### config.mk
export PLATFORM = ihp-sg13g2
export DESIGN_NAME = gf_div_unit_flat
export DESIGN_NICKNAME = d
export VERILOG_FILES = /design/src/rtl/gf_div_unit_if.sv /design/src/rtl/gf_div_unit.sv /design/src/flat_wrapper.sv
export SDC_FILE = /design/constraint.sdc
export NUM_CORES = 1
export LEC_CHECK = 0
export BUFFER_PORTS_ARGS = -buffer_cell sg13g2_buf_2
export CAP_MARGIN = 20
export CORE_MARGIN = 20
export CORE_UTILIZATION = 38
export DETAILED_ROUTE_END_ITERATION = 12
export GPL_ROUTABILITY_DRIVEN = 0
export GPL_TIMING_DRIVEN = 0
export PLACE_DENSITY = 0.61
export SLEW_MARGIN = 20
export SYNTH_ARGS = -nofsm -noshare
export SYNTH_HDL_FRONTEND = slang
export SYNTH_SLANG_ARGS = --single-unit
export TNS_END_PERCENT = 1
### constraint.sdc
create_clock -name clk -period 1.2 [get_ports clk]
set_clock_uncertainty 0.2 [all_clocks]
set_input_delay 0.12 -clock clk [delete_from_list [all_inputs] [get_ports clk]]
set_output_delay 0.12 -clock clk [all_outputs]
set_load 0.005 [all_outputs]
### src/rtl/gf_div_unit_if.sv
// Request/response bundle for the GF(2^m) divider: operands and start in, status and quotient out.
// Carries no state; timing is set entirely by gf_div_unit.
// No backpressure: start is a pulse that the divider takes only when idle.
// Signals: start, dividend, divisor (requester -> divider); busy, done, result, div_zero (divider -> requester).
// All vectors use [0:m-1] order, index 0 holding the x^(m-1) coefficient.
interface gf_div_unit_if #(
  parameter int m = 16
);
  logic         start;
  logic [0:m-1] dividend;
  logic [0:m-1] divisor;
  logic         busy;
  logic         done;
  logic [0:m-1] result;
  logic         div_zero;

  modport master (
    output start, dividend, divisor,
    input  busy, done, result, div_zero
  );

  modport slave (
    input  start, dividend, divisor,
    output busy, done, result, div_zero
  );
endinterface

### src/rtl/gf_div_unit.sv
// Computes a * b^-1 in GF(2^m) mod POLY with a binary extended Euclid, one step per cycle, no multiplier.
// Latency: fixed 2m+2 cycles from start acceptance to the done pulse, independent of operand values.
// Backpressure: start is taken only in IDLE with no done pending; starts while busy are dropped, not queued.
// Ports: clk, rst_n (synchronous, active-low); div_if (slave): start/dividend/divisor in,
//        busy/done/result/div_zero out. result and div_zero hold from one done to the next.
module gf_div_unit #(
  parameter int         m    = 16,
  parameter logic [m:0] POLY = 17'h1002D
) (
  input  logic         clk,
  input  logic         rst_n,
  gf_div_unit_if.slave div_if
);

  localparam int CW = $clog2(2 * m);
  // delta spans roughly -(2m+1) .. m over the run
  localparam int DW = $clog2(2 * m + 2) + 1;

  typedef enum logic [1:0] {IDLE, LOAD, ITER, FIN} state_t;

  state_t         state_q, state_d;
  logic [m-1:0]   a_q, a_d, b_q, b_d;
  logic [m:0]     r_q, r_d, s_q, s_d;
  logic [m-1:0]   u_q, u_d, v_q, v_d;
  logic [DW-1:0]  delta_q, delta_d;
  logic [CW-1:0]  cnt_q, cnt_d;
  logic [m-1:0]   res_q, res_d;
  logic           dz_q, dz_d;
  logic           done_q, done_d;

  // Multiply by x^-1 modulo POLY. POLY has a constant term, so adding it
  // to an odd value makes it divisible by x and the shift is exact.
  function automatic logic [m-1:0] div_x(input logic [m-1:0] t);
    logic [m:0] e;
    e = {1'b0, t} ^ (t[0] ? POLY : '0);
    return e[m:1];
  endfunction

  // Invariants kept every step (mod POLY): r*a == u*b and s*a == v*b.
  // r is always odd; delta = bound(deg s) - bound(deg r), and the sum of the
  // two degree bounds drops by one per step, so after 2m steps s == 0, which
  // forces r == gcd == 1 and hence u == a/b. Once s == 0, v is 0 as well, so
  // the remaining steps leave u and v untouched.
  always_comb begin
    state_d = state_q;
    a_d     = a_q;
    b_d     = b_q;
    r_d     = r_q;
    s_d     = s_q;
    u_d     = u_q;
    v_d     = v_q;
    delta_d = delta_q;
    cnt_d   = cnt_q;
    res_d   = res_q;
    dz_d    = dz_q;
    done_d  = 1'b0;

    case (state_q)
      IDLE: begin
        // the done cycle is still part of the operation, so no start then
        if (div_if.start && !done_q) begin
          a_d     = div_if.dividend;
          b_d     = div_if.divisor;
          state_d = LOAD;
        end
      end

      LOAD: begin
        r_d     = POLY;
        s_d     = {1'b0, b_q};
        u_d     = '0;
        v_d     = a_q;
        delta_d = '1;
        cnt_d   = '0;
        state_d = ITER;
      end

      ITER: begin
        if (!s_q[0]) begin
          s_d     = s_q >> 1;
          v_d     = div_x(v_q);
          delta_d = delta_q - DW'(1);
        end else if (delta_q[DW-1]) begin
          // s has the smaller degree bound: it becomes the new r, and the
          // old r is folded into the new s. ~delta == -delta-1.
          r_d     = s_q;
          u_d     = v_q;
          s_d     = (s_q ^ r_q) >> 1;
          v_d     = div_x(v_q ^ u_q);
          delta_d = ~delta_q;
        end else begin
          s_d     = (s_q ^ r_q) >> 1;
          v_d     = div_x(v_q ^ u_q);
          delta_d = delta_q - DW'(1);
        end
        cnt_d = cnt_q + CW'(1);
        if (cnt_q == CW'(2 * m - 1)) begin
          state_d = FIN;
        end
      end

      FIN: begin
        dz_d    = (b_q == '0);
        res_d   = (b_q == '0) ? '0 : u_q;
        done_d  = 1'b1;
        state_d = IDLE;
      end

      default: state_d = IDLE;
    endcase
  end

  always_ff @(posedge clk) begin
    if (!rst_n) begin
      state_q <= IDLE;
      a_q     <= '0;
      b_q     <= '0;
      r_q     <= '0;
      s_q     <= '0;
      u_q     <= '0;
      v_q     <= '0;
      delta_q <= '0;
      cnt_q   <= '0;
      res_q   <= '0;
      dz_q    <= 1'b0;
      done_q  <= 1'b0;
    end else begin
      state_q <= state_d;
      a_q     <= a_d;
      b_q     <= b_d;
      r_q     <= r_d;
      s_q     <= s_d;
      u_q     <= u_d;
      v_q     <= v_d;
      delta_q <= delta_d;
      cnt_q   <= cnt_d;
      res_q   <= res_d;
      dz_q    <= dz_d;
      done_q  <= done_d;
    end
  end

  assign div_if.busy     = (state_q != IDLE) || done_q;
  assign div_if.done     = done_q;
  assign div_if.result   = res_q;
  assign div_if.div_zero = dz_q;

endmodule

### src/flat_wrapper.sv
// flat-port wrapper written by rule: the top's interface ports become plain ports
module gf_div_unit_flat 
#(
  parameter int         m    = 16,
  parameter logic [m:0] POLY = 17'h1002D
)
  (clk, rst_n, div_if_start, div_if_dividend, div_if_divisor, div_if_busy, div_if_done, div_if_result, div_if_div_zero);
  gf_div_unit_if #(.m(m)) div_if_i ();
  input  logic clk;
  input  logic rst_n;
  input wire logic [$bits(div_if_i.start)-1:0] div_if_start;
  input wire logic [$bits(div_if_i.dividend)-1:0] div_if_dividend;
  input wire logic [$bits(div_if_i.divisor)-1:0] div_if_divisor;
  output wire logic [$bits(div_if_i.busy)-1:0] div_if_busy;
  output wire logic [$bits(div_if_i.done)-1:0] div_if_done;
  output wire logic [$bits(div_if_i.result)-1:0] div_if_result;
  output wire logic [$bits(div_if_i.div_zero)-1:0] div_if_div_zero;
  assign div_if_i.start = div_if_start;
  assign div_if_i.dividend = div_if_dividend;
  assign div_if_i.divisor = div_if_divisor;
  assign div_if_busy = div_if_i.busy;
  assign div_if_done = div_if_i.done;
  assign div_if_result = div_if_i.result;
  assign div_if_div_zero = div_if_i.div_zero;
  gf_div_unit #(.m(m), .POLY(POLY)) u_core (.clk(clk), .rst_n(rst_n), .div_if(div_if_i));
endmodule
**Word-level counts from Yosys, hierarchy flattened**

Cells that the tools add are included.

- Register bits: 130

- Add/subtract/negate cells: 2
- Equality and inequality tests: 8
- Mux-type cells: 21
- Bitwise logic cells: 5
- Reductions and logical operators: 10

Operator list:

| operator | count |
|---|---|
| 16-bit 2-to-1 mux | 5 |
| 17-bit 2-to-1 mux | 4 |
| 17-bit one-hot mux with 2 select lines | 2 |
| 16-bit one-hot mux with 2 select lines | 2 |
| 16-bit by 17-bit XOR with 17-bit output | 2 |
| 17-bit XOR | 1 |
| 16-bit zero test | 1 |
| 16-bit XOR | 1 |
| 7-bit 2-to-1 mux | 2 |
| 7-bit one-hot mux with 2 select lines | 1 |
| 5-bit one-hot mux with 2 select lines | 1 |
| 2-bit by 1-bit inequality test with 1-bit output (second input constant) | 4 |
| 2-bit one-hot mux with 4 select lines | 1 |
| 7-bit inverter | 1 |
| 7-bit by 1-bit subtractor with 7-bit output (second input constant) | 1 |
| 5-bit by 1-bit adder with 5-bit output (second input constant) | 1 |
| 5-bit equality test (second input constant) | 1 |
| 2-bit equality test (second input constant) | 2 |
| 2-bit 2-to-1 mux | 2 |
| 2-bit AND reduction | 2 |
| 2-bit nonzero test | 2 |
| 3-bit AND reduction | 1 |
| 2-bit by 1-bit equality test with 1-bit output (second input constant) | 1 |
| 2-bit zero test | 1 |
| other kinds (4) | 4 |

**Logic depth before layout (Yosys ltp)**

Gate-level depths: netlist (run 1).

- Depth in word-level cells: 5
- Mapped depth: 8
- Depth with buffers taken out: 5

**Least setup slack after synthesis (run 1)**

No wires, ideal clock.

- Path type: reg2reg
- Start: register u_core.s_q[0]
- End: register u_core.r_q[15]
- Library setup time: 124 ps
- Data arrival time: 838 ps
- Data required time: 876 ps
- Slack: 38 ps
- Cell stages (with the launch flop): 9
- Cell sequence: dfrbpq_1 -> buf_8 -> nor2b_2 -> and3_1 -> buf_8 -> buf_16 -> buf_16 -> nand2_1 -> a21oi_2

- Word-level cells in the longest chain between the ends: 2

Ends and longest elaborated chain:

| item | line | text |
|---|---|---|
| from (decl) | gf_div_unit.sv:23 | `logic [m:0] r_q, r_d, s_q, s_d;` |
| from (signal assigned) | gf_div_unit.sv:119 | `s_q <= '0;` |
| from (signal assigned) | gf_div_unit.sv:132 | `s_q <= s_d;` |
| 2-bit by 1-bit inequality test with 1-bit output (no source line) | -- |  |
| 3-bit AND reduction (no source line) | -- |  |
| to (signal assigned) | gf_div_unit.sv:131 | `r_q <= r_d;` |
| to (decl) | gf_div_unit.sv:23 |  |

No other way between the ends.
A chain may end at the register's enable or synchronous reset.

**Worst setup path after layout (run 1)**

- Start: register u_core.state_q[0]
- End: register u_core.s_q[14]

- Word-level cells in the longest chain between the ends: 2
- Elaborated cells on any way between the ends: 4

Ends and longest elaborated chain:

| item | line | text |
|---|---|---|
| from (decl) | gf_div_unit.sv:21 | `state_t state_q, state_d;` |
| from (signal assigned) | gf_div_unit.sv:128 | `state_q <= state_d;` |
| 2-bit equality test / 2-bit by 1-bit equality test with 1-bit output (equally long branches) | gf_div_unit.sv:58 | `case (state_q)` |
| 17-bit one-hot mux with 2 select lines / 2-bit nonzero test (equally long branches) | -- |  |

Several ways; a longest one is shown, not always the timed one. The select of a mux whose other input is x is not followed.

==> results of run 1 <==
## cell type report
cell class              count  area, µm²
plain buffers              60       1060
inverters                  21        118
fillers                  1737      14300
repair buffers            156       2490
flip-flops and latches    128       6280
multi-input cells         511       5520
tie cells                 128        929
clock buffers              49       1500
## cells in the mapped netlist, drive strengths merged (4+ instances only)
library cell,number,share of area
mux2,58,0.084
nand2,89,0.053
xnor2,34,0.039
nor3,10,0.0078
nand4,5,0.0043
inv,21,0.0094
nor2b,5,0.0039
nand2b,37,0.027
nor4,7,0.0078
buf,60,0.063
dfrbpq,128,0.50
a21o,4,0.0040
nand3,37,0.027
nor2,13,0.0081
and3,9,0.0091
a221oi,5,0.0058
o21ai,83,0.060
a21oi,69,0.051
and2,35,0.025
## sequential cells by signal (all words and copies together) (netlist names)
register,flops
u_core.a_q,16
u_core.b_q,16
u_core.cnt_q,5
u_core.delta_q,7
u_core.div_if.div_zero,1
u_core.div_if.done,1
u_core.div_if.result,16
u_core.r_q,16
u_core.s_q,16
u_core.state_q,2
u_core.u_q,16
u_core.v_q,16
## routing by layer
| layer | up-vias | routed length (µm) | global-route usage |
|---|---|---|---|
| Metal5 | - | 0 | 0 |
| Metal4 | 0 | 1230 | 0.00144 |
| Metal3 | 132 | 12000 | 0.124 |
| Metal2 | 2508 | 13800 | 0.180 |
| Metal1 | 3104 | - | - |
## power by group through the flow
| stage | Combinational (mW) | Clock (mW) | Sequential [mW] |
|---|---|---|---|
| after floorplan | 0.686 | 0 | 6.16 |
| after global placement | 0.867 | 0 | 6.20 |
| after detailed placement | 0.921 | 0 | 6.20 |
| after CTS | 1.21 | 5.62 | 6.17 |
| after global routing | 1.38 | 5.85 | 6.19 |
| final | 1.28 | 5.57 | 6.17 |
## worst max-delay path, cell delays in order (launching register included)
cell	delay, ns
sg13g2_dfrbpq_2	0.20
sg13g2_buf_16	0.08
sg13g2_buf_16	0.06
sg13g2_buf_1	0.07
sg13g2_buf_1	0.10
sg13g2_buf_4	0.13
sg13g2_buf_8	0.10
sg13g2_mux2_1	0.16
sg13g2_o21ai_1	0.10
sg13g2_a21oi_1	0.05
## path summary, 6_finish.rpt
| check | from | to | cells past startpoint |
|---|---|---|---|
| max | u_core.state_q[0]$_SDFFE_PN0P_ | u_core.s_q[14]$_SDFFE_PN0P_ | 9 |
| min | rst_n | u_core.cnt_q[3]$_SDFFE_PN0P_ | 4 |
| max reg2reg | u_core.state_q[0]$_SDFFE_PN0P_ | u_core.s_q[14]$_SDFFE_PN0P_ | 9 |
| min reg2reg | u_core.div_if.result[9]$_SDFFE_PN0P_ | u_core.div_if.result[9]$_SDFFE_PN0P_ | 2 |
## cells by family (layout without fill, tap and decap cells)
logic type	after synthesis	in the layout	share of synthesized area
AOI/OAI and AO/OA	161	161	0.121
xor gates and xnor gates	37	37	0.0427
buffers and inverters	81	286	0.0729
DFF	128	128	0.499
muxes	58	58	0.0837
other	1	128	0.000577
and+or+nand+nor	255	255	0.181
## what timing repair did
action | CTS | global route
hold endpoints to repair | 53 | 4
resized for setup | 145 | 41
setup buffers | 9 | 4
pin swaps | 44 | 15
setup endpoints to repair | 128 | 126
==> run_summary.xml, run 1 <==
<?xml version="1.0" encoding="UTF-8"?>
<metrics>
  <group name="global_route">
    <metric name="grt_pass1_wl" unit="µm">41800</metric>
    <metric name="grt_pass1_vias" unit="">6069</metric>
    <metric name="grt_usage" unit="">0.0749</metric>
    <metric name="pin_count_of_the_biggest_net_entering_global_routing" unit="">17</metric>
    <metric name="grt_remaining_overflow" unit="">0</metric>
    <metric name="number_of_antenna_violations_at_the_first_check_in_global_routing" unit="">0</metric>
  </group>
  <group name="placement">
    <metric name="place_area" unit="µm²">14300</metric>
    <metric name="post-place-ws" unit="ns">-0.864</metric>
    <metric name="count_of_input_and_output_buffers" unit="">52</metric>
    <metric name="hpwl" unit="µm">19500</metric>
    <metric name="numPlacedInstances" unit="">952</metric>
  </group>
  <group name="synth">
    <metric name="synth.cell_area" unit="µm²">12600</metric>
    <metric name="dominantRegCellSynth" unit="">sg13g2_dfrbpq_1</metric>
    <metric name="average_instance_area_after_synthesis" unit="µm²">17.4</metric>
    <metric name="yosysWarnings" unit="">1</metric>
    <metric name="post_synth_inst_count" unit="">721</metric>
    <metric name="synth_seq_cells" unit="">128</metric>
    <metric name="post_synth_num_cell_types" unit="">38</metric>
    <metric name="synth_seq_area_share" unit="">0.499</metric>
  </group>
  <group name="sta">
    <metric name="achievable_freq" unit="MHz">726</metric>
    <metric name="finalMaxSlewViolations" unit="">0</metric>
    <metric name="hold_slack" unit="ns">-0.150</metric>
    <metric name="tns" unit="ns">-9.44</metric>
    <metric name="timing.max_slew.rel_slack" unit="">0.891</metric>
    <metric name="finalHoldViolCount" unit="">4</metric>
    <metric name="max_slew.worst_pin.slew" unit="ns">0.273</metric>
    <metric name="finalSetupViolCount" unit="">100</metric>
    <metric name="drv_fanout" unit="">1</metric>
    <metric name="timing.final.ws_setup" unit="ns">-0.177</metric>
    <metric name="final_period_minus_worst_setup_slack" unit="ns">1.38</metric>
    <metric name="layout_worst_path_cycle_share" unit="">1.15</metric>
    <metric name="grt_setup_unrepaired" unit="">true</metric>
  </group>
  <group name="worst_hold_path">
    <metric name="min_path_type" unit="">input port to register</metric>
  </group>
  <group name="power_and_ir_drop">
    <metric name="sequentialPowerShare" unit="">0.474</metric>
    <metric name="maximum_vdd_drop" unit="mV">29.5</metric>
    <metric name="power.clock.fraction" unit="">0.428</metric>
    <metric name="power_switching" unit="mW">2.27</metric>
    <metric name="comb_power_share" unit="">0.098</metric>
    <metric name="total_power" unit="mW">13.0</metric>
    <metric name="power.internal" unit="mW">10.7</metric>
    <metric name="power.leakage" unit="nW">1050</metric>
    <metric name="swShare" unit="">0.175</metric>
    <metric name="power_density" unit="nW/µm²">727</metric>
  </group>
  <group name="clock_network">
    <metric name="cts.hold.buffers_added" unit="">39</metric>
    <metric name="cts_root_buffer" unit="">sg13g2_buf_8</metric>
    <metric name="clk_transition_reported_paths" unit="ns">0.03</metric>
    <metric name="cts.htree.levels" unit="">5</metric>
    <metric name="clkLatencyLatePin" unit="ns">0.37</metric>
    <metric name="cts_tree" unit="">built</metric>
    <metric name="cts_made_buffers" unit="">49</metric>
    <metric name="clock_sink_count" unit="">128</metric>
    <metric name="cts_buffer_depth" unit="">3</metric>
  </group>
  <group name="die">
    <metric name="vertical_die_dimension" unit="µm">222</metric>
    <metric name="die_area" unit="µm²">49200</metric>
    <metric name="initial_core_util" unit="">0.390</metric>
    <metric name="row_count" unit="">47</metric>
    <metric name="io_pins" unit="">54</metric>
    <metric name="nWellTaps" unit="">0</metric>
    <metric name="horizontal_extent_of_the_die" unit="µm">222</metric>
    <metric name="core_region_area" unit="µm²">32200</metric>
  </group>
  <group name="finish">
    <metric name="signed_area_change_from_the_synthesized_netlist_to_the_final_layout" unit="%">42.4</metric>
    <metric name="layout.cells.most_common" unit="">sg13g2_tiehi</metric>
    <metric name="final_net_count" unit="">1090</metric>
    <metric name="antenna-diode-count" unit="">0</metric>
    <metric name="mostFrequentLayoutCells" unit="">sg13g2_tiehi (128), sg13g2_dfrbpq_1 (123), sg13g2_o21ai_1 (83)</metric>
    <metric name="final_layout_size_suffix_gt1_frac" unit="">0.226</metric>
    <metric name="design_area" unit="µm²">17900</metric>
    <metric name="final_core_utilization" unit="">0.555</metric>
    <metric name="stdcell_count" unit="">1053</metric>
  </group>
  <group name="run_status">
    <metric name="violations" unit="">negative hold slack, max-fanout violations, negative setup slack</metric>
    <metric name="run_status" unit="">complete, but fails checks</metric>
  </group>
  <group name="worst_setup_path">
    <metric name="worstSetupPathType" unit="">register to register</metric>
    <metric name="startpoint_type" unit="">register</metric>
    <metric name="reg2reg_slack" unit="ns">-0.18</metric>
    <metric name="critical_path.endpoint_type" unit="">register</metric>
    <metric name="critPathMaxFanout" unit="">8</metric>
    <metric name="critical_path_required" unit="ns">1.24</metric>
    <metric name="cp_data_arrival_time" unit="ns">1.42</metric>
  </group>
  <group name="drt">
    <metric name="drt_first_iter_violations" unit="">318</metric>
    <metric name="drc" unit="">0</metric>
    <metric name="drt_first_pass_iters" unit="">4</metric>
    <metric name="ant_nets" unit="">0</metric>
    <metric name="wire_length_per_cell_after_detailed_routing" unit="µm">25.6</metric>
    <metric name="total_via_count_after_detailed_routing" unit="">5744</metric>
    <metric name="drt-total-wl" unit="µm">27000</metric>
    <metric name="routed_via_count_divided_by_cell_count" unit="">5.45</metric>
  </group>
  <group name="flow_run">
    <metric name="timing.max_cap.violations" unit="">0</metric>
  </group>
</metrics>
Power figures use the tool's default switching activity.
==> inputs of run 2 (changes only) <==
- CORE_ASPECT_RATIO: not set -> 0.6
- PLACE_DENSITY: 0.61 -> not set
- RECOVER_POWER: not set -> 50
==> run 2 against run 1 <==
Effect of this change: cell count up 0.28%; flip-flop and latch count did not move; combinational power about the same; fmax shrank 0.21%; sequential power about the same; largest power group unchanged; critical path depth fell by 3; highest routed layer is now Metal5; the flow finishes with violations (max-fanout violations, negative setup slack); first-iteration DRC count decreased by 13%; register-to-register slack is essentially flat; global-route usage up 0.35 points.
==> run_summary.xml, run 2 (synthesis gave the netlist of run 1 again) <==
<?xml version="1.0" encoding="UTF-8"?>
<metrics>
  <group name="placement">
    <metric name="place_area" unit="µm²">14300</metric>
    <metric name="count_of_input_and_output_buffers" unit="">52</metric>
    <metric name="post-place-ws" unit="ns">-0.942</metric>
    <metric name="hpwl" unit="µm">21800</metric>
  </group>
  <group name="finish">
    <metric name="antenna-diode-count" unit="">0</metric>
    <metric name="layout.cells.most_common" unit="">sg13g2_tiehi</metric>
    <metric name="final_layout_size_suffix_gt1_frac" unit="">0.220</metric>
    <metric name="design_area" unit="µm²">17900</metric>
    <metric name="fillcell_total" unit="">1630</metric>
    <metric name="mostFrequentLayoutCells" unit="">sg13g2_tiehi (128), sg13g2_dfrbpq_1 (123), sg13g2_o21ai_1 (83)</metric>
    <metric name="final_net_count" unit="">1093</metric>
    <metric name="signed_area_change_from_the_synthesized_netlist_to_the_final_layout" unit="%">42.7</metric>
    <metric name="final_core_utilization" unit="">0.563</metric>
  </group>
  <group name="drt">
    <metric name="dr_wl_metal3" unit="µm">15000</metric>
    <metric name="metal2Wirelength" unit="µm">13900</metric>
    <metric name="total_via_count_after_detailed_routing" unit="">5943</metric>
    <metric name="drt_first_pass_iters" unit="">4</metric>
    <metric name="ant_nets" unit="">0</metric>
    <metric name="drt-total-wl" unit="µm">30100</metric>
    <metric name="routed_via_count_divided_by_cell_count" unit="">5.63</metric>
    <metric name="drt_first_iter_violations" unit="">278</metric>
    <metric name="metal4_length" unit="µm">992</metric>
    <metric name="drc" unit="">0</metric>
    <metric name="wire_length_per_cell_after_detailed_routing" unit="µm">28.5</metric>
  </group>
  <group name="global_route">
    <metric name="grt_pass1_vias" unit="">6285</metric>
    <metric name="grt_usage" unit="">0.0784</metric>
    <metric name="grt_remaining_overflow" unit="">0</metric>
    <metric name="grt_pass1_wl" unit="µm">44800</metric>
    <metric name="number_of_antenna_violations_at_the_first_check_in_global_routing" unit="">0</metric>
    <metric name="pin_count_of_the_biggest_net_entering_global_routing" unit="">17</metric>
  </group>
  <group name="sta">
    <metric name="final_period_minus_worst_setup_slack" unit="ns">1.38</metric>
    <metric name="drv_fanout" unit="">1</metric>
    <metric name="timing.max_slew.rel_slack" unit="">0.899</metric>
    <metric name="layout_worst_path_cycle_share" unit="">1.15</metric>
    <metric name="achievable_freq" unit="MHz">725</metric>
    <metric name="finalHoldViolCount" unit="">0</metric>
    <metric name="max_slew.worst_pin.slew" unit="ns">0.254</metric>
    <metric name="grt_setup_unrepaired" unit="">true</metric>
    <metric name="finalSetupViolCount" unit="">112</metric>
    <metric name="timing.final.ws_setup" unit="ns">-0.180</metric>
    <metric name="finalMaxSlewViolations" unit="">0</metric>
  </group>
  <group name="worst_setup_path">
    <metric name="critical_path_depth" unit="">6</metric>
    <metric name="cpLargestDelayFamily" unit="">simple AND/OR/NAND/NOR gates</metric>
    <metric name="worst-path-buf-inv" unit="">2</metric>
    <metric name="startpoint_type" unit="">register</metric>
    <metric name="critPathMaxFanout" unit="">8</metric>
    <metric name="critical_path.endpoint_type" unit="">register</metric>
    <metric name="worstSetupStartpoint" unit="">u_core.b_q[13]$_SDFFE_PN0P_</metric>
    <metric name="critical_path_required" unit="ns">1.25</metric>
    <metric name="critical_path.slowest_cell" unit="">sg13g2_nand4_1</metric>
    <metric name="critical_path.cell_chain" unit="">nor4_2, nand4_1, nand2_2, buf_8, buf_16, o21ai_1</metric>
    <metric name="critPathMaxStageDelay" unit="ns">0.24</metric>
    <metric name="cp_data_arrival_time" unit="ns">1.43</metric>
    <metric name="r2r-end" unit="">u_core.div_if.result[3]$_SDFFE_PN0P_</metric>
    <metric name="reg2reg_slack" unit="ns">-0.18</metric>
    <metric name="reg2regPathDepth" unit="">6</metric>
    <metric name="setup.worst_path.end" unit="">u_core.div_if.result[3]$_SDFFE_PN0P_</metric>
    <metric name="worstSetupPathType" unit="">register to register</metric>
    <metric name="crit-reg2reg-launch" unit="">u_core.b_q[13]$_SDFFE_PN0P_</metric>
  </group>
  <group name="die">
    <metric name="vertical_die_dimension" unit="µm">181</metric>
    <metric name="nWellTaps" unit="">0</metric>
    <metric name="core_region_area" unit="µm²">31900</metric>
    <metric name="initial_core_util" unit="">0.394</metric>
    <metric name="row_count" unit="">36</metric>
    <metric name="io_pins" unit="">54</metric>
    <metric name="die_area" unit="µm²">49700</metric>
    <metric name="horizontal_extent_of_the_die" unit="µm">275</metric>
  </group>
  <group name="clock_network">
    <metric name="cts_buffer_depth" unit="">3</metric>
    <metric name="cts_tree" unit="">built</metric>
    <metric name="clk_transition_reported_paths" unit="ns">0.02</metric>
    <metric name="cts_made_buffers" unit="">49</metric>
    <metric name="cts_root_buffer" unit="">sg13g2_buf_8</metric>
    <metric name="clkLatencyLatePin" unit="ns">0.37</metric>
    <metric name="clock_sink_count" unit="">128</metric>
    <metric name="cts.htree.levels" unit="">5</metric>
  </group>
  <group name="power_and_ir_drop">
    <metric name="power.leakage" unit="nW">1040</metric>
    <metric name="comb_power_share" unit="">0.100</metric>
    <metric name="power_density" unit="nW/µm²">726</metric>
    <metric name="power.internal" unit="mW">10.7</metric>
    <metric name="swShare" unit="">0.177</metric>
    <metric name="power.clock.fraction" unit="">0.426</metric>
    <metric name="power_switching" unit="mW">2.31</metric>
    <metric name="sequentialPowerShare" unit="">0.474</metric>
    <metric name="maximum_vdd_drop" unit="mV">10.4</metric>
  </group>
  <group name="run_status">
    <metric name="run_status" unit="">complete, but fails checks</metric>
    <metric name="violations" unit="">max-fanout violations, negative setup slack</metric>
  </group>
  <group name="worst_hold_path">
    <metric name="min_path_type" unit="">input port to register</metric>
  </group>
  <group name="flow_run">
    <metric name="timing.max_cap.violations" unit="">0</metric>
  </group>
</metrics>
## run 2: changes by cell type in the layout (fill, tap and decap cells not counted), moves of 2 or more
| cell | change |
|---|---|
| sg13g2_buf_1 | +7 |
| sg13g2_nand2_2 | +3 |
| sg13g2_nor3_1 | +2 |
| sg13g2_buf_16 | +3 |
| sg13g2_nand2_1 | -3 |
| sg13g2_buf_4 | -3 |
| sg13g2_buf_8 | -3 |
| sg13g2_nor3_2 | -2 |
## run 2: timing repair
| action | CTS | global route |
|---|---|---|
| pin swaps | 56 | 23 |
| setup buffers | 14 | 3 |
| hold endpoints to repair | 49 | 0 |
| gates resized for setup | 151 | 40 |
| endpoints found under the setup margin | 128 | 127 |
| hold buffers | 39 | 0 |
## run 2: area by class of cell
type / instances / area, µm² / area share
flip-flops and latches: 128 / 6280 / 0.350
inverters: 21 / 116 / 0.00647
repair buffers: 159 / 2550 / 0.142
tie cells: 128 / 929 / 0.0518
plain buffers: 60 / 1070 / 0.0593
clock buffers: 49 / 1500 / 0.0838
multi-input cells: 511 / 5500 / 0.307
## run 2: power by group through the flow
stage          clock [mW]  sequential, mW  combinational, mW
2_1_floorplan           0            6.16              0.686
3_3_place_gp            0            6.20              0.870
3_5_place_dp            0            6.21              0.936
4_1_cts              5.59            6.17               1.20
5_1_grt              5.81            6.19               1.39
6_report             5.56            6.17               1.30
## run 2: metal layers
metal	up-vias	GRT usage	part of all wire
Metal5	-	0.000617	0.0032
Metal4	4	0.000865	0.033
Metal3	142	0.148	0.50
Metal2	2688	0.166	0.46
Metal1	3109	-	-
## run 2: through the flow
step	total power, mW	setup TNS [ns]	hold WS [ns]	std cells
global route	13.4	-16.34	0.0285	1056
global placement	7.07	-11.47	0.0714	900
floorplan	6.84	0	0.0700	848
detailed placement	7.14	-67.93	0.0762	952
finish	13.0	-10.72	0.0427	1056
CTS	13.0	-11.30	0.00428	1053
## run 2: how the worst min path moves through the flow
stage	cells past startpoint	slack, ns	start	endpoint
floorplan	2	0.07	u_core.div_if.result[10]$_SDFFE_PN0P_	u_core.div_if.result[10]$_SDFFE_PN0P_
global placement	2	0.07	u_core.div_if.result[14]$_SDFFE_PN0P_	u_core.div_if.result[14]$_SDFFE_PN0P_
detailed placement	2	0.08	u_core.div_if.result[1]$_SDFFE_PN0P_	u_core.div_if.result[1]$_SDFFE_PN0P_
CTS	5	0.004	rst_n	u_core.s_q[8]$_SDFFE_PN0P_
global route	5	0.03	rst_n	u_core.s_q[14]$_SDFFE_PN0P_
finish	5	0.04	rst_n	u_core.s_q[8]$_SDFFE_PN0P_
## run 2: worst reg2reg max path: stages (launching register included)
cell,delay [ns]
sg13g2_dfrbpq_2,0.19
sg13g2_nor4_2,0.22
sg13g2_nand4_1,0.24
sg13g2_nand2_2,0.16
sg13g2_buf_8,0.12
sg13g2_buf_16,0.07
sg13g2_o21ai_1,0.05
==> inputs of run 3 (changes only) <==
- SKIP_LAST_GASP: not set -> 1
==> run 3 against run 2 <==
Effect of this change: the run ends with negative hold slack, max-fanout violations, negative setup slack unresolved; routed wire length shrank 3.6%; cell count shrank 0.38%; via count is 2.0% lower; critical endpoint is now u_core.delta_q[1]$_SDFFE_PN0P_; highest routed layer unchanged.
==> run_summary.xml, run 3 (synthesis gave the netlist of run 1 again) <==
<?xml version="1.0" encoding="UTF-8"?>
<metrics>
  <group name="finish">
    <metric name="final_net_count" unit="">1089</metric>
    <metric name="signed_area_change_from_the_synthesized_netlist_to_the_final_layout" unit="%">35.0</metric>
    <metric name="design_area" unit="µm²">17000</metric>
    <metric name="final_layout_size_suffix_gt1_frac" unit="">0.190</metric>
    <metric name="layout.cells.most_common" unit="">sg13g2_tiehi</metric>
    <metric name="antenna-diode-count" unit="">0</metric>
    <metric name="fillcell_total" unit="">1767</metric>
    <metric name="mostFrequentLayoutCells" unit="">sg13g2_tiehi (128), sg13g2_dfrbpq_1 (123), sg13g2_buf_2 (88)</metric>
  </group>
  <group name="drt">
    <metric name="ant_nets" unit="">0</metric>
    <metric name="dr_wl_metal3" unit="µm">14600</metric>
    <metric name="total_via_count_after_detailed_routing" unit="">5823</metric>
    <metric name="metal2Wirelength" unit="µm">13400</metric>
    <metric name="metal4_length" unit="µm">711</metric>
    <metric name="drc" unit="">0</metric>
    <metric name="routed_via_count_divided_by_cell_count" unit="">5.54</metric>
    <metric name="wire_length_per_cell_after_detailed_routing" unit="µm">27.5</metric>
    <metric name="drt_first_iter_violations" unit="">273</metric>
    <metric name="drt_first_pass_iters" unit="">4</metric>
    <metric name="drt-total-wl" unit="µm">29000</metric>
  </group>
  <group name="flow_run">
    <metric name="timing.max_cap.violations" unit="">0</metric>
  </group>
  <group name="sta">
    <metric name="layout_worst_path_cycle_share" unit="">1.17</metric>
    <metric name="drv_fanout" unit="">1</metric>
    <metric name="final_period_minus_worst_setup_slack" unit="ns">1.40</metric>
    <metric name="tns" unit="ns">-16.75</metric>
    <metric name="max_slew.worst_pin.slew" unit="ns">0.316</metric>
    <metric name="finalSetupViolCount" unit="">127</metric>
    <metric name="timing.max_slew.rel_slack" unit="">0.874</metric>
    <metric name="grt_setup_unrepaired" unit="">true</metric>
    <metric name="finalMaxSlewViolations" unit="">0</metric>
    <metric name="achievable_freq" unit="MHz">715</metric>
    <metric name="timing.final.ws_setup" unit="ns">-0.199</metric>
    <metric name="hold_slack" unit="ns">-0.113</metric>
    <metric name="finalHoldViolCount" unit="">1</metric>
  </group>
  <group name="power_and_ir_drop">
    <metric name="power.leakage" unit="nW">1060</metric>
    <metric name="power.internal" unit="mW">10.6</metric>
    <metric name="power.clock.fraction" unit="">0.432</metric>
    <metric name="swShare" unit="">0.176</metric>
    <metric name="maximum_vdd_drop" unit="mV">13.1</metric>
    <metric name="power_switching" unit="mW">2.27</metric>
    <metric name="comb_power_share" unit="">0.089</metric>
    <metric name="power_density" unit="nW/µm²">758</metric>
    <metric name="sequentialPowerShare" unit="">0.479</metric>
  </group>
  <group name="die">
    <metric name="initial_core_util" unit="">0.394</metric>
    <metric name="io_pins" unit="">54</metric>
    <metric name="vertical_die_dimension" unit="µm">181</metric>
    <metric name="row_count" unit="">36</metric>
    <metric name="die_area" unit="µm²">49700</metric>
    <metric name="horizontal_extent_of_the_die" unit="µm">275</metric>
    <metric name="core_region_area" unit="µm²">31900</metric>
    <metric name="nWellTaps" unit="">0</metric>
  </group>
  <group name="worst_setup_path">
    <metric name="critical_path.slowest_cell" unit="">sg13g2_dfrbpq_1</metric>
    <metric name="critical_path_required" unit="ns">1.21</metric>
    <metric name="cp_data_arrival_time" unit="ns">1.41</metric>
    <metric name="timing.critical_path.mode_cell" unit="">sg13g2_buf_8</metric>
    <metric name="startpoint_type" unit="">register</metric>
    <metric name="cpLargestDelayFamily" unit="">buffers and inverters</metric>
    <metric name="critical_path.cell_chain" unit="">buf_8, nor2b_2, and3_1, buf_8, buf_16, buf_4, nor2_1, a221oi_1</metric>
    <metric name="critPathMaxStageDelay" unit="ns">0.18</metric>
    <metric name="worst-path-buf-inv" unit="">4</metric>
    <metric name="worstSetupPathType" unit="">register to register</metric>
    <metric name="critPathMaxFanout" unit="">8</metric>
    <metric name="critical_path.endpoint_type" unit="">register</metric>
  </group>
  <group name="placement">
    <metric name="count_of_input_and_output_buffers" unit="">52</metric>
    <metric name="hpwl" unit="µm">21800</metric>
    <metric name="place_area" unit="µm²">14300</metric>
  </group>
  <group name="clock_network">
    <metric name="cts_tree" unit="">built</metric>
    <metric name="cts_made_buffers" unit="">49</metric>
    <metric name="cts.hold.buffers_added" unit="">35</metric>
    <metric name="cts_buffer_depth" unit="">3</metric>
    <metric name="clkLatencyLatePin" unit="ns">0.37</metric>
    <metric name="cts_root_buffer" unit="">sg13g2_buf_8</metric>
    <metric name="clk_transition_reported_paths" unit="ns">0.03</metric>
    <metric name="clock_sink_count" unit="">128</metric>
    <metric name="cts.htree.levels" unit="">5</metric>
  </group>
  <group name="global_route">
    <metric name="grt_remaining_overflow" unit="">0</metric>
    <metric name="grt_pass1_vias" unit="">6241</metric>
    <metric name="pin_count_of_the_biggest_net_entering_global_routing" unit="">17</metric>
    <metric name="grt_pass1_wl" unit="µm">43800</metric>
    <metric name="number_of_antenna_violations_at_the_first_check_in_global_routing" unit="">0</metric>
    <metric name="grt_usage" unit="">0.0767</metric>
  </group>
  <group name="worst_hold_path">
    <metric name="min_path_type" unit="">input port to register</metric>
  </group>
  <group name="run_status">
    <metric name="run_status" unit="">complete, but fails checks</metric>
    <metric name="violations" unit="">negative hold slack, max-fanout violations, negative setup slack</metric>
  </group>
</metrics>
-- run 3: cell count changes in the layout (fill, tap and decap cells not counted), moves of 4 or more --
cell,change
sg13g2_buf_16,-15
sg13g2_nand2_2,-11
sg13g2_dlygate4sd3_1,-4
sg13g2_a21oi_1,+7
sg13g2_buf_2,+20
sg13g2_buf_1,+13
sg13g2_nand2_1,+11
sg13g2_buf_8,-17
sg13g2_a21oi_2,-7
-- run 3: path summary, 6_finish.rpt --
path	start	end	slack, ns	cells past startpoint
worst min-delay path	div_if_start	u_core.state_q[0]$_SDFFE_PN0P_	-0.11	4
worst max-delay path	u_core.s_q[0]$_SDFFE_PN0P_	u_core.delta_q[1]$_SDFFE_PN0P_	-0.20	8
worst min register to register	u_core.div_if.result[15]$_SDFFE_PN0P_	u_core.div_if.result[15]$_SDFFE_PN0P_	0.08	2
worst max register to register	u_core.s_q[0]$_SDFFE_PN0P_	u_core.delta_q[1]$_SDFFE_PN0P_	-0.20	8
-- run 3: worst register-to-register path, delay by kind of cell (launching register included) --
kind            cells  stage delay [ns]
compound gates      1             0.16
buf+inv             4             0.37
flops               1             0.18
simple gates        3             0.32
-- run 3: area by class of cell --
class	count	area [µm²]	area share
Inverter	21	116	0.00684
Timing Repair Buffer	155	1860	0.109
Multi-Input combinational cell	511	5420	0.319
Tie cell	128	929	0.0547
Buffer	60	871	0.0513
Clock buffer	49	1500	0.0886
Sequential cell	128	6280	0.370
-- run 3: power by group through the flow --
stage	clock network, mW	registers [mW]	logic (mW)
after floorplan	0	6.16	0.686
after global placement	0	6.20	0.870
after detailed placement	0	6.21	0.936
after CTS	5.59	6.17	1.11
after global routing	5.81	6.19	1.23
final	5.56	6.17	1.14
-- run 3: layer usage --
metal | up-vias | share of wire | track usage
Metal1 | 3096 | - | -
Metal2 | 2591 | 0.46 | 0.160
Metal3 | 129 | 0.51 | 0.145
Metal4 | 7 | 0.025 | 0.000346
Metal5 | - | 0.0067 | 0.00178
-- run 3: metrics by stage --
stage | cells | setup slack, ns | utilization | total power, mW | hold WS [ns]
after floorplan | 848 | 0.0380 | - | 6.84 | 0.0700
after global placement | 900 | -0.289 | 0.438 | 7.07 | 0.0714
after detailed placement | 952 | -0.942 | 0.450 | 7.14 | 0.0762
after CTS | 1049 | -0.196 | 0.531 | 12.9 | -0.120
after global routing | 1052 | -0.246 | 0.533 | 13.2 | -0.124
final | 1052 | -0.199 | 0.533 | 12.9 | -0.113
-- run 3: repair_timing --
item / 4_1_cts / 5_1_grt
endpoints found under the setup margin: 128 / 128
resized for setup: 67 / 15
pin swaps: 8 / 4
setup buffers: 14 / 3
hold endpoints to repair: 49 / 1
